===== config.mk =====
export PLATFORM = asap7
export DESIGN_NAME = llc_input_queues
export DESIGN_NICKNAME = d
export VERILOG_FILES = /design/src/rtl/llc_input_queues_pkg.sv /design/src/rtl/llc_input_queues_fifo.sv /design/src/rtl/llc_input_queues.sv
export SDC_FILE = /design/constraint.sdc
export NUM_CORES = 1
export LEC_CHECK = 0
export BUFFER_PORTS_ARGS = -buffer_cell BUFx2_ASAP7_75t_R
export CAP_MARGIN = 15
export CORE_MARGIN = 0.75
export CORE_UTILIZATION = 40
export CORNER = TC
export DETAILED_ROUTE_END_ITERATION = 8
export PLACE_DENSITY = 0.65
export SYNTH_ARGS = -nofsm -noshare
export SYNTH_HDL_FRONTEND = slang
export SYNTH_SLANG_ARGS = --single-unit

===== constraint.sdc =====
# times in ps, capacitances in fF
create_clock -name clk -period 340 [get_ports clk]
set_clock_uncertainty 15 [all_clocks]
set_input_delay 68 -clock clk [delete_from_list [all_inputs] [get_ports clk]]
set_output_delay 68 -clock clk [all_outputs]
set_load 1 [all_outputs]

===== src/rtl/llc_input_queues_pkg.sv =====
// llc_input_queues_pkg: shared LLC cache types and address-split constants.
package llc_input_queues_pkg;
  localparam int LINE_ADDR_BITS = 16;
  localparam int LLC_SET_BITS = 5;
  localparam int LLC_TAG_BITS = LINE_ADDR_BITS - LLC_SET_BITS;
  typedef logic [LINE_ADDR_BITS-1:0] line_addr_t;
  typedef logic [LLC_SET_BITS-1:0] llc_set_t;
  typedef logic [LLC_TAG_BITS-1:0] llc_tag_t;
  typedef struct packed {
    logic [2:0] coh_msg;
    logic [1:0] hprot;
    line_addr_t addr;
    logic [3:0] req_id;
  } llc_req_in_t;
  typedef struct packed {
    logic [2:0]  coh_msg;
    line_addr_t  addr;
    logic [31:0] line;
    logic [3:0]  req_id;
  } llc_rsp_in_t;
  typedef struct packed {
    logic [2:0]  coh_msg;
    line_addr_t  addr;
    logic [31:0] word;
    logic [3:0]  req_id;
  } llc_dma_req_in_t;
  function automatic llc_set_t addr_set(input line_addr_t a);
    return a[LLC_SET_BITS-1:0];
  endfunction
  function automatic llc_tag_t addr_tag(input line_addr_t a);
    return a[LINE_ADDR_BITS-1:LLC_SET_BITS];
  endfunction
endpackage


===== src/rtl/llc_input_queues_fifo.sv =====
// llc_input_fifo: DEPTH-entry circular FIFO with registered ready and
// unregistered head mux; flags a pop attempted while empty.
module llc_input_fifo #(
  parameter type T = logic,
  parameter int DEPTH = 2
) (
  input  logic clk,
  input  logic rst,
  input  logic i_valid,
  output logic o_ready,
  input  T     i_data,
  input  logic i_get,
  output logic o_valid,
  output T     o_head,
  output logic o_underflow
);
  localparam int PW = DEPTH > 1 ? $clog2(DEPTH) : 1;
  localparam int CW = $clog2(DEPTH) + 1;
  T r_mem [DEPTH];
  logic [PW-1:0] r_wr_ptr, r_rd_ptr;
  logic [CW-1:0] r_count;
  logic w_push, w_pop;
  assign o_ready = r_count != CW'(DEPTH);
  assign o_valid = r_count != '0;
  assign o_head = r_mem[r_rd_ptr];
  assign w_push = i_valid && o_ready;
  assign w_pop = i_get && o_valid;
  assign o_underflow = i_get && !o_valid;
  always_ff @(posedge clk)
    if (!rst) begin
      r_wr_ptr <= '0;
      r_rd_ptr <= '0;
      r_count <= '0;
    end else begin
      if (w_push) r_wr_ptr <= r_wr_ptr == PW'(DEPTH-1) ? '0 : r_wr_ptr + 1'b1;
      if (w_pop) r_rd_ptr <= r_rd_ptr == PW'(DEPTH-1) ? '0 : r_rd_ptr + 1'b1;
      r_count <= r_count + CW'(w_push) - CW'(w_pop);
    end
  always_ff @(posedge clk)
    if (rst && w_push) r_mem[r_wr_ptr] <= i_data;
endmodule


===== src/rtl/llc_input_queues.sv =====
// llc_input_queues: LLC ingress buffering for request, response and DMA
// channels, plus a 1-entry flush request and a stalled-request holding register.
module llc_input_queues
  import llc_input_queues_pkg::*;
#(
  parameter int DEPTH = 2
) (
  input  logic            clk,
  input  logic            rst,
  input  logic            llc_req_in_valid,
  output logic            llc_req_in_ready,
  input  llc_req_in_t     llc_req_in_data,
  input  logic            llc_rsp_in_valid,
  output logic            llc_rsp_in_ready,
  input  llc_rsp_in_t     llc_rsp_in_data,
  input  logic            llc_dma_req_in_valid,
  output logic            llc_dma_req_in_ready,
  input  llc_dma_req_in_t llc_dma_req_in_data,
  input  logic            llc_rst_tb_valid,
  output logic            llc_rst_tb_ready,
  input  logic            llc_rst_tb_data,
  input  logic            get_req,
  input  logic            get_rsp,
  input  logic            get_dma_req,
  input  logic            get_rst_tb,
  output logic            llc_req_in_valid_int,
  output logic            llc_rsp_in_valid_int,
  output logic            llc_dma_req_in_valid_int,
  output logic            llc_rst_tb_valid_int,
  output llc_req_in_t     req_in_head,
  output llc_rsp_in_t     rsp_in_head,
  output llc_dma_req_in_t dma_req_in_head,
  output logic            rst_tb_head,
  input  logic            set_req_in_stalled,
  input  logic            clr_req_in_stalled_valid,
  output logic            req_in_stalled_valid,
  output llc_req_in_t     req_in_stalled,
  output llc_set_t        req_in_stalled_set,
  output llc_tag_t        req_in_stalled_tag,
  output logic            underflow_err
);
  logic w_uf_req, w_uf_rsp, w_uf_dma;
  logic r_rst_tb_valid, r_rst_tb_data, r_stalled_valid, r_underflow;
  llc_req_in_t r_stalled;
  llc_input_fifo #(.T(llc_req_in_t), .DEPTH(DEPTH)) u_req (
    .clk(clk), .rst(rst), .i_valid(llc_req_in_valid), .o_ready(llc_req_in_ready),
    .i_data(llc_req_in_data), .i_get(get_req), .o_valid(llc_req_in_valid_int),
    .o_head(req_in_head), .o_underflow(w_uf_req));
  llc_input_fifo #(.T(llc_rsp_in_t), .DEPTH(DEPTH)) u_rsp (
    .clk(clk), .rst(rst), .i_valid(llc_rsp_in_valid), .o_ready(llc_rsp_in_ready),
    .i_data(llc_rsp_in_data), .i_get(get_rsp), .o_valid(llc_rsp_in_valid_int),
    .o_head(rsp_in_head), .o_underflow(w_uf_rsp));
  llc_input_fifo #(.T(llc_dma_req_in_t), .DEPTH(DEPTH)) u_dma (
    .clk(clk), .rst(rst), .i_valid(llc_dma_req_in_valid), .o_ready(llc_dma_req_in_ready),
    .i_data(llc_dma_req_in_data), .i_get(get_dma_req), .o_valid(llc_dma_req_in_valid_int),
    .o_head(dma_req_in_head), .o_underflow(w_uf_dma));
  assign llc_rst_tb_ready = !r_rst_tb_valid;
  assign llc_rst_tb_valid_int = r_rst_tb_valid;
  assign rst_tb_head = r_rst_tb_data;
  assign req_in_stalled_valid = r_stalled_valid;
  assign req_in_stalled = r_stalled;
  assign req_in_stalled_set = addr_set(r_stalled.addr);
  assign req_in_stalled_tag = addr_tag(r_stalled.addr);
  assign underflow_err = r_underflow;
  // data registers are only loaded out of reset and never cleared
  always_ff @(posedge clk)
    if (!rst) begin
      r_rst_tb_valid <= 1'b0;
      r_stalled_valid <= 1'b0;
      r_underflow <= 1'b0;
    end else begin
      if (get_rst_tb) r_rst_tb_valid <= 1'b0;
      else if (llc_rst_tb_valid && !r_rst_tb_valid) begin
        r_rst_tb_valid <= 1'b1;
        r_rst_tb_data <= llc_rst_tb_data;
      end
      if (set_req_in_stalled) begin
        r_stalled_valid <= 1'b1;
        r_stalled <= req_in_head;
      end else if (clr_req_in_stalled_valid) r_stalled_valid <= 1'b0;
      r_underflow <= r_underflow | w_uf_req | w_uf_rsp | w_uf_dma;
    end
endmodule


==> impl_metrics.env, run 1 <==
export IMPL_final_area_sq_um=250
export IMPL_crit_chain="BUFx12f > BUFx10 > OA21x2 > BUFx2"
export IMPL_path_buf_inv=3
export IMPL_drc=0
export IMPL_syn_cell_area_sq_um=198
export IMPL_avgSynthCellArea_sq_um=0.128
export IMPL_worst_slew_pin_transition_ps=120
export IMPL_period_needed_ps=365
export IMPL_endpoint="rsp_in_head[1]"
export IMPL_hold_class="primary input to flop"
export IMPL_grt_overflow_total=0
export IMPL_r2r_end="u_req.r_mem[1][5]"
export IMPL_fin_ws_ps=-25.4
export IMPL_io_buffers=334
export IMPL_synth_nets=1703
export IMPL_drt_vias_per_instance=6.33
export IMPL_placed_cell_area_sq_um=221
export IMPL_route_m4_wl_microns=362
export IMPL_rrSetupSlack_ps=57
export IMPL_synth_warnings=1
export IMPL_place_gp_congestion=0.545
export IMPL_rsz0062_at_grt="true"
export IMPL_status="finished, violations left"
export IMPL_synth_area_leaders="DFFHQNx1 (46%), OA21x2 (14%), NAND2x1 (12%), NOR2x1 (7.2%), AO21x1 (6.2%)"
export IMPL_ios=335
export IMPL_n_antenna_cell=0
export IMPL_wl_m2_mm=1.68
export IMPL_max_cap_violations=0
export IMPL_startpoint_type="flop"
export IMPL_synth_top_cell_area_share_pct=46.2
export IMPL_clock_sinks=314
export IMPL_drv_slew=0
export IMPL_grt_pass1_vias=13200
export IMPL_final_layout_size_suffix_gt1_share_pct=48.1
export IMPL_core_sq_um=493
export IMPL_die_h_microns=23.8
export IMPL_r2r_start="u_req.r_count[1]"
export IMPL_grt_pass1_wl_mm=6.41
export IMPL_ys_seq_area_share_pct=46.2
export IMPL_cp_arrival_ps=282
export IMPL_drt_pass1_iterations=3
export IMPL_nets=2175
export IMPL_syn_inst=1555
export IMPL_p_leak_nw=217
export IMPL_wl_m3_mm=1.82
export IMPL_grt_max_degree=57
export IMPL_layout_area_overhead_vs_synth_pct=25.9
export IMPL_hpwlAfterDp_mm=2.69
export IMPL_final_hold_violation_count=0
export IMPL_end_kind="output port"
export IMPL_peakVddDrop_mv=6.04
export IMPL_cts_path_max_buffers=3
export IMPL_path_depth=4
export IMPL_cts_tree="done"
export IMPL_wl_per_cell_microns=1.84
export IMPL_reg2reg_depth=4
export IMPL_slew_headroom_pct=62.6
export IMPL_rows=82
export IMPL_dieArea_sq_um=565
export IMPL_clk_latency_ps=86
export IMPL_cts_buffers=19
export IMPL_fillers=2445
export IMPL_async_flop_share_pct=0
export IMPL_finalWirelength_mm=4.04
export IMPL_final_antenna_net_count=0
export IMPL_fmax_mhz=2740
export IMPL_clk_pin_slew_worst_paths_ps=18
export IMPL_die_x_microns=23.8
export IMPL_fin_cells=2200
export IMPL_dr_first_iter_drc_count=175
export IMPL_dp_cells=1966
export IMPL_ctsHtreeMaxLevel=1
export IMPL_yosys_area_top_type="DFFHQNx1"
export IMPL_worst_setup_path_type="flop to output port"
export IMPL_slowest_delay_ps=73
export IMPL_start_util_pct=40.3
export IMPL_fin_crit_sh_pct=107
export IMPL_p_per_area_nw_per_um2=15200
export IMPL_ys_ff_latch=314
export IMPL_synth_distinct_cells=27
export IMPL_pre_cts_ws_ps=25.3
export IMPL_final_setup_tns_ps=-2141
export IMPL_mostFrequentLayoutCell="BUFx2"
export IMPL_layout_common_cells="BUFx2 (484), DFFHQNx1 (311), OA21x2 (281), NAND2x1 (242), INVx1 (178)"
export IMPL_ys_flop_type="DFFHQNx1"
export IMPL_failed_checks="setup timing"
export IMPL_vias=13900
export IMPL_required_ps=257
export IMPL_setup_viol=133
export IMPL_clock_tree_root_cell="BUFx8"
export IMPL_crit_family="buffers and inverters"
export IMPL_worstPathMaxFanout=25
export IMPL_grt_usage_pct=8.48
export IMPL_cp_slowest_cell="DFFHQNx3"
[worst min path at each step]
stage / start / end / slack [ps] / depth (start not counted)
2_1_floorplan: u_dma.r_mem[1][0] / u_dma.r_mem[1][0] / 49 / 2
3_3_place_gp: u_rsp.r_mem[1][48] / u_rsp.r_mem[1][48] / 50 / 2
3_5_place_dp: u_dma.r_mem[1][32] / u_dma.r_mem[1][32] / 50 / 2
4_1_cts: llc_req_in_data[0] / u_req.r_mem[0][0] / 0.008 / 3
5_1_grt: llc_req_in_data[9] / u_req.r_mem[1][9] / 0.2 / 3
6_report: llc_rsp_in_data[18] / u_rsp.r_mem[0][18] / 4 / 3
[layer usage]
metal | vias to the layer above | share of wire (%) | track usage, %
M2 | 7235 | 41 | 20.0
M4 | 220 | 9.0 | 2.89
M5 | 2 | 4.6 | 2.30
M6 | 0 | 0 | 0
M1 | 5818 | - | -
M7 | - | 0 | 0
M3 | 661 | 45 | 16.3
[synth_stat cells, drive strengths merged, types with 2 or more instances]
cell and instances:
AND2 19, AND3 7, AND4 4, AO21 163
AO211 3, AO221 2, AOI21 3, BUF 119
DFFHQN 314, INV 179, NAND2 279, NOR2 163
OA21 281, OA211 7, OR2 2, OR3 4
XNOR2 2
[registers in the layout, indices dropped and copies added, names as in the netlist, named ones only]
| register | flops |
|---|---|
| llc_rst_tb_valid_int | 1 |
| req_in_stalled | 25 |
| req_in_stalled_valid | 1 |
| rst_tb_head | 1 |
| u_dma.r_count | 2 |
| u_dma.r_mem | 110 |
| u_dma.r_rd_ptr | 1 |
| u_dma.r_wr_ptr | 1 |
| u_req.r_count | 2 |
| u_req.r_mem | 50 |
| u_req.r_rd_ptr | 1 |
| u_req.r_wr_ptr | 1 |
| u_rsp.r_count | 2 |
| u_rsp.r_mem | 110 |
| u_rsp.r_rd_ptr | 1 |
| u_rsp.r_wr_ptr | 1 |
| underflow_err | 1 |
[where the power goes]
| part | internal [mW] | switching (mW) |
|---|---|---|
| Clock | 0.456 | 0.377 |
| Combinational | 0.738 | 0.452 |
| Sequential | 1.55 | 0.215 |
[area by class of cell]
| cell class | instances | area, sq um | area share [%] |
|---|---|---|---|
| clock inverters | 1 | 0.117 | 0.0467 |
| repair buffers | 570 | 47.3 | 19.0 |
| inverters | 179 | 7.84 | 3.14 |
| flip-flops and latches | 314 | 91.6 | 36.7 |
| well taps | 164 | 4.78 | 1.92 |
| clock buffers | 29 | 7.42 | 2.97 |
| multi-input cells | 943 | 90.5 | 36.2 |
[logic make-up after synthesis]
logic type	count (synthesis)	synth area share, %
XOR/XNOR	3	0.243
flip-flops	314	46.2
AO/OA/AOI/OAI	461	23.1
buffers and inverters	298	9.30
AND/OR/NAND/NOR	479	21.2
[worst register-to-register path, stage delays in order (launching register included)]
cell and delay [ps]:
DFFHQNx1 72, INVx1 38, AO211x2 63, BUFx6f 42, OA21x2 38
[metrics by stage]
step	util (%)	total power [mW]	hold slack (ps)
after global routing	50.7	3.92	0.154
after CTS	50.2	3.81	0.00766
after detailed placement	44.9	2.89	50.2
after floorplan	-	2.64	49.3
after global placement	44.9	2.88	50.1
final	50.7	3.79	4.35
[what timing repair did]
action,in CTS,in global routing
hold buffers,160,23
endpoints found under the setup margin,132,136
gates cloned,13,0
endpoints found under the hold margin,273,24
resized for setup,107,13
setup buffers,7,1
pin swaps,0,0
No activity file was read; power rests on OpenSTA's default activity.
==> run 2, diff against run 1 <==
Settings changed: CTS_BUF_LIST from default to BUFx4_ASAP7_75t_R BUFx8_ASAP7_75t_R.
==> impl_metrics.env, run 2 (synthesis gave the netlist of run 1 again) <==
export IMPL_status="finished, violations left"
export IMPL_failed_checks="setup timing"
export IMPL_p_int_mw=2.81
export IMPL_wl_m3_mm=1.77
export IMPL_pwr_share_comb_pct=30.6
export IMPL_grt_use_m2_pct=19.9
export IMPL_fin_cells=2190
export IMPL_peakVddDrop_mv=5.70
export IMPL_ios=335
export IMPL_layout_common_cells="BUFx2 (443), DFFHQNx1 (311), OA21x2 (281), NAND2x1 (244), INVx1 (178)"
export IMPL_drt_vias_per_instance=6.33
export IMPL_setup_viol=123
export IMPL_n_antenna_cell=0
export IMPL_cts_path_max_buffers=3
export IMPL_dr_first_iter_drc_count=187
export IMPL_final_hold_violation_count=0
export IMPL_dieArea_sq_um=565
export IMPL_gr_usage_m3_pct=16.3
export IMPL_fin_ws_ps=-19.7
export IMPL_slowest_delay_ps=72
export IMPL_grt_usage_pct=8.64
export IMPL_start_util_pct=40.3
export IMPL_grt_overflow_total=0
export IMPL_clock_sinks=314
export IMPL_cp_slowest_cell="DFFHQNx3"
export IMPL_io_buffers=334
export IMPL_slew_headroom_pct=64.9
export IMPL_use_m4_pct=3.59
export IMPL_drc=0
export IMPL_route_m4_wl_microns=383
export IMPL_die_h_microns=23.8
export IMPL_dp_cells=1966
export IMPL_vias=13900
export IMPL_p_switching_mw=1.04
export IMPL_cts_tree="done"
export IMPL_final_layout_size_suffix_gt1_share_pct=47.8
export IMPL_core_sq_um=493
export IMPL_final_antenna_net_count=0
export IMPL_finalWirelength_mm=4.03
export IMPL_startpoint_type="flop"
export IMPL_p_leak_nw=215
export IMPL_nets=2151
export IMPL_wl_m2_mm=1.67
export IMPL_worst_setup_path_type="flop to output port"
export IMPL_period_needed_ps=360
export IMPL_cts_buffers=39
export IMPL_finalPower_mw=3.85
export IMPL_drv_slew=0
export IMPL_die_x_microns=23.8
export IMPL_clk_pin_slew_worst_paths_ps=14
export IMPL_place_gp_congestion=0.545
export IMPL_gr_max_usage_layer="M2"
export IMPL_ctsHtreeMaxLevel=2
export IMPL_hold_class="primary input to flop"
export IMPL_multiInputGateArea_sq_um=90.3
export IMPL_fmax_mhz=2780
export IMPL_top_regs="u_dma.r_mem (110), u_rsp.r_mem (110), u_req.r_mem (50)"
export IMPL_grt_pass1_vias=13300
export IMPL_clk_latency_ps=83
export IMPL_fin_crit_sh_pct=106
export IMPL_worst_slew_pin_transition_ps=112
export IMPL_wl_per_cell_microns=1.84
export IMPL_end_kind="output port"
export IMPL_sw_frac_of_total_pct=27.1
export IMPL_clock_tree_root_cell="BUFx8"
export IMPL_mostFrequentLayoutCell="BUFx2"
export IMPL_cp_arrival_ps=277
export IMPL_layout_area_overhead_vs_synth_pct=25.1
export IMPL_crit_chain="BUFx12f > BUFx10 > OA21x2 > BUFx2"
export IMPL_grt_pass1_wl_mm=6.45
export IMPL_hpwlAfterDp_mm=2.69
export IMPL_drt_pass1_iterations=4
export IMPL_pwr_share_clk_pct=23.4
export IMPL_fillers=2474
export IMPL_rsz0062_at_grt="true"
export IMPL_p_per_area_nw_per_um2=15500
export IMPL_power_frac_seq_pct=46.0
export IMPL_rows=82
export IMPL_required_ps=257
export IMPL_grt_max_degree=57
export IMPL_worstPathMaxFanout=25
export IMPL_seqCellArea_sq_um=91.6
export IMPL_max_cap_violations=0
export IMPL_hold_slack_ps=8.07
==> run 2: area by class of cell <==
type / instances / area share [%]
Sequential cell: 314 / 36.9
Multi-Input combinational cell: 943 / 36.4
Timing Repair Buffer: 526 / 17.7
Clock buffer: 62 / 3.78
Inverter: 179 / 3.16
Tap cell: 164 / 1.93
Clock inverter: 2 / 0.0529
==> run 2: timing repair <==
item,in CTS,in global routing
pin swaps,0,2
hold endpoints to repair,273,0
cloned,12,1
setup buffers,7,1
resized for setup,75,35
hold buffers,139,0
endpoints found under the setup margin,129,136
==> run 2: path summary, 6_finish.rpt <==
check	to	cells past startpoint	start	slack, ps
worst max-delay path	rsp_in_head[1]	4	flop	-20
worst min-delay path	rst_tb_head	3	llc_rst_tb_data	8
worst max register to register	u_rsp.r_mem[1][33]	5	u_rsp.r_count[1]	60
worst min register to register	u_rsp.r_mem[1][4]	2	u_rsp.r_mem[1][4]	51
==> run 2: worst max-delay path, delay by kind of cell (launching register included) <==
| kind | cells | cell delay, ps |
|---|---|---|
| buffers and inverters | 3 | 82 |
| flip-flops | 1 | 72 |
| AO/OA/AOI/OAI | 1 | 31 |
==> run 2: routing by layer <==
metal	part of all wire, %	up-vias
M1	-	5784
M2	41	7179
M3	44	648
M4	9.5	245
M5	5.1	2
M6	0	0
M7	0	-
==> run 2: power by group through the flow <==
stage	clock network, mW	logic (mW)	registers (mW)
after floorplan	0	0.861	1.78
after global placement	0	1.09	1.80
after detailed placement	0	1.10	1.80
after CTS	0.915	1.17	1.77
after global routing	0.955	1.24	1.79
final	0.900	1.18	1.77
==> run 2: per-stage QoR <==
stage / setup slack [ps] / cell area [sq um] / util, % / setup TNS [ps]
floorplan: 83.2 / 198 / - / 0
CTS: -18.4 / 246 / 50.0 / -1715
detailed placement: 25.3 / 221 / 44.9 / 0
global route: -28.7 / 248 / 50.4 / -2978
finish: -19.7 / 248 / 50.4 / -1436
global placement: 29.9 / 221 / 44.9 / 0
==> run 3, diff against run 2 <==
Settings changed: CORE_MARGIN 0.75 to default, CORE_UTILIZATION 40 to 55, PLACE_DENSITY 0.65 to 0.83.
==> impl_metrics.env, run 3 (synthesis gave the netlist of run 1 again) <==
export IMPL_status="finished, violations left"
export IMPL_failed_checks="setup timing"
export IMPL_fin_crit_sh_pct=109
export IMPL_hp_start="llc_rsp_in_data[35]"
export IMPL_reg2reg_depth=4
export IMPL_wl_per_cell_microns=1.89
export IMPL_layout_common_cells="BUFx2 (581), DFFHQNx1 (308), OA21x2 (281), NAND2x1 (240), INVx1 (178)"
export IMPL_slew_headroom_pct=65.0
export IMPL_final_setup_tns_ps=-3381
export IMPL_peakVddDrop_mv=4.47
export IMPL_required_ps=257
export IMPL_ios=335
export IMPL_final_antenna_net_count=0
export IMPL_grt_pass1_vias=14400
export IMPL_end_kind="output port"
export IMPL_utilization_pct=72.2
export IMPL_drv_slew=0
export IMPL_startpoint_type="flop"
export IMPL_vias=15100
export IMPL_fin_ws_ps=-30.4
export IMPL_place_gp_congestion=0.562
export IMPL_period_needed_ps=370
export IMPL_drt_vias_per_instance=6.51
export IMPL_rrSetupSlack_ps=51
export IMPL_fmax_mhz=2700
export IMPL_cts_tree="done"
export IMPL_whs_path_depth=4
export IMPL_grt_usage_pct=11.5
export IMPL_max_cap_violations=0
export IMPL_clock_tree_root_cell="BUFx4"
export IMPL_clock_sinks=314
export IMPL_rows=70
export IMPL_finalWirelength_mm=4.37
export IMPL_top_regs="u_dma.r_mem (110), u_rsp.r_mem (110), u_req.r_mem (50)"
export IMPL_nets=2297
export IMPL_hold_class="primary input to flop"
export IMPL_cts_buffers=39
export IMPL_worst_slew_pin_transition_ps=112
export IMPL_die_h_microns=21.0
export IMPL_n_antenna_cell=0
export IMPL_worstPathMaxFanout=9
export IMPL_hpwlAfterDp_mm=2.66
export IMPL_drt_pass1_iterations=4
export IMPL_ctsHtreeMaxLevel=2
export IMPL_clk_latency_ps=96
export IMPL_rsz0062_at_grt="true"
export IMPL_dieArea_sq_um=440
export IMPL_grt_max_degree=63
export IMPL_clk_pin_slew_worst_paths_ps=16
export IMPL_dr_first_iter_drc_count=306
export IMPL_io_buffers=334
export IMPL_grt_pass1_wl_mm=6.74
export IMPL_die_x_microns=21.0
export IMPL_drc=0
export IMPL_setup_viol=135
export IMPL_p_leak_nw=226
export IMPL_mostFrequentLayoutCell="BUFx2"
export IMPL_layout_area_overhead_vs_synth_pct=30.4
export IMPL_p_per_area_nw_per_um2=15100
export IMPL_grt_overflow_total=0
export IMPL_cts_path_max_buffers=3
export IMPL_start_util_pct=55.4
export IMPL_core_sq_um=358
export IMPL_cp_arrival_ps=287
export IMPL_final_layout_size_suffix_gt1_share_pct=51.7
export IMPL_r2r_start="u_rsp.r_count[1]"
export IMPL_pre_cts_ws_ps=34.0
export IMPL_final_hold_violation_count=0
export IMPL_worst_setup_path_type="flop to output port"
[run 3: cell count changes in the layout (fill, tap and decap cells not counted), sizes merged]
cell / before / now
INV: 181 / 186
BUF: 588 / 732
[run 3: per-layer routing]
layer	global-route usage (%)	up-vias	wire length (microns)
M1	-	6079	-
M2	24.5	7896	1540
M3	24.0	849	2140
M4	3.99	248	456
M5	3.70	5	233
M6	0.0144	2	3
M7	0.0644	-	2
[run 3: through the flow]
step	total power, mW	hold WS [ps]	area [sq um]	cells
after floorplan	2.64	49.3	198	1555
after global placement	2.88	50.4	220	1936
after detailed placement	2.89	50.2	220	1936
after CTS	3.84	8.72	254	2301
after global routing	4.01	3.80	259	2315
final	3.89	12.2	259	2315
[run 3: worst max-delay path, stage by stage, from the launching register on]
cell and delay, ps:
DFFHQNx3 76, BUFx12f 28, BUFx6f 26, NAND2x1 13
OA21x2 24, BUFx2 19
[run 3: path summary, 6_finish.rpt]
| check | endpoint |
|---|---|
| worst max-delay path | dma_req_in_head[32] |
| worst min-delay path | u_rsp.r_mem[0][35] |
| worst max register to register | u_rsp.r_mem[1][38] |
| worst min register to register | u_req.r_mem[1][9] |
[run 3: report_power, final]
group / switching (mW) / internal [mW]
registers: 0.224 / 1.56
clock network: 0.385 / 0.501
logic: 0.472 / 0.756
[run 3: area by class of cell]
class / instances / area (sq um)
tap: 140 / 4.08
fill: 1525 / 99.7
clock inverter: 7 / 0.481
timing repair buffer: 672 / 54.9
clock buffer: 60 / 8.97
sequential: 314 / 91.7
multi-input combinational: 943 / 90.6
inverter: 179 / 7.84
[run 3: repair_timing]
item	in CTS	in global routing
cloned	8	9
endpoints found under the setup margin	136	138
gates resized for setup	57	81
pin swaps	0	1
hold buffers	284	0
hold endpoints to repair	279	0
setup buffers	6	5
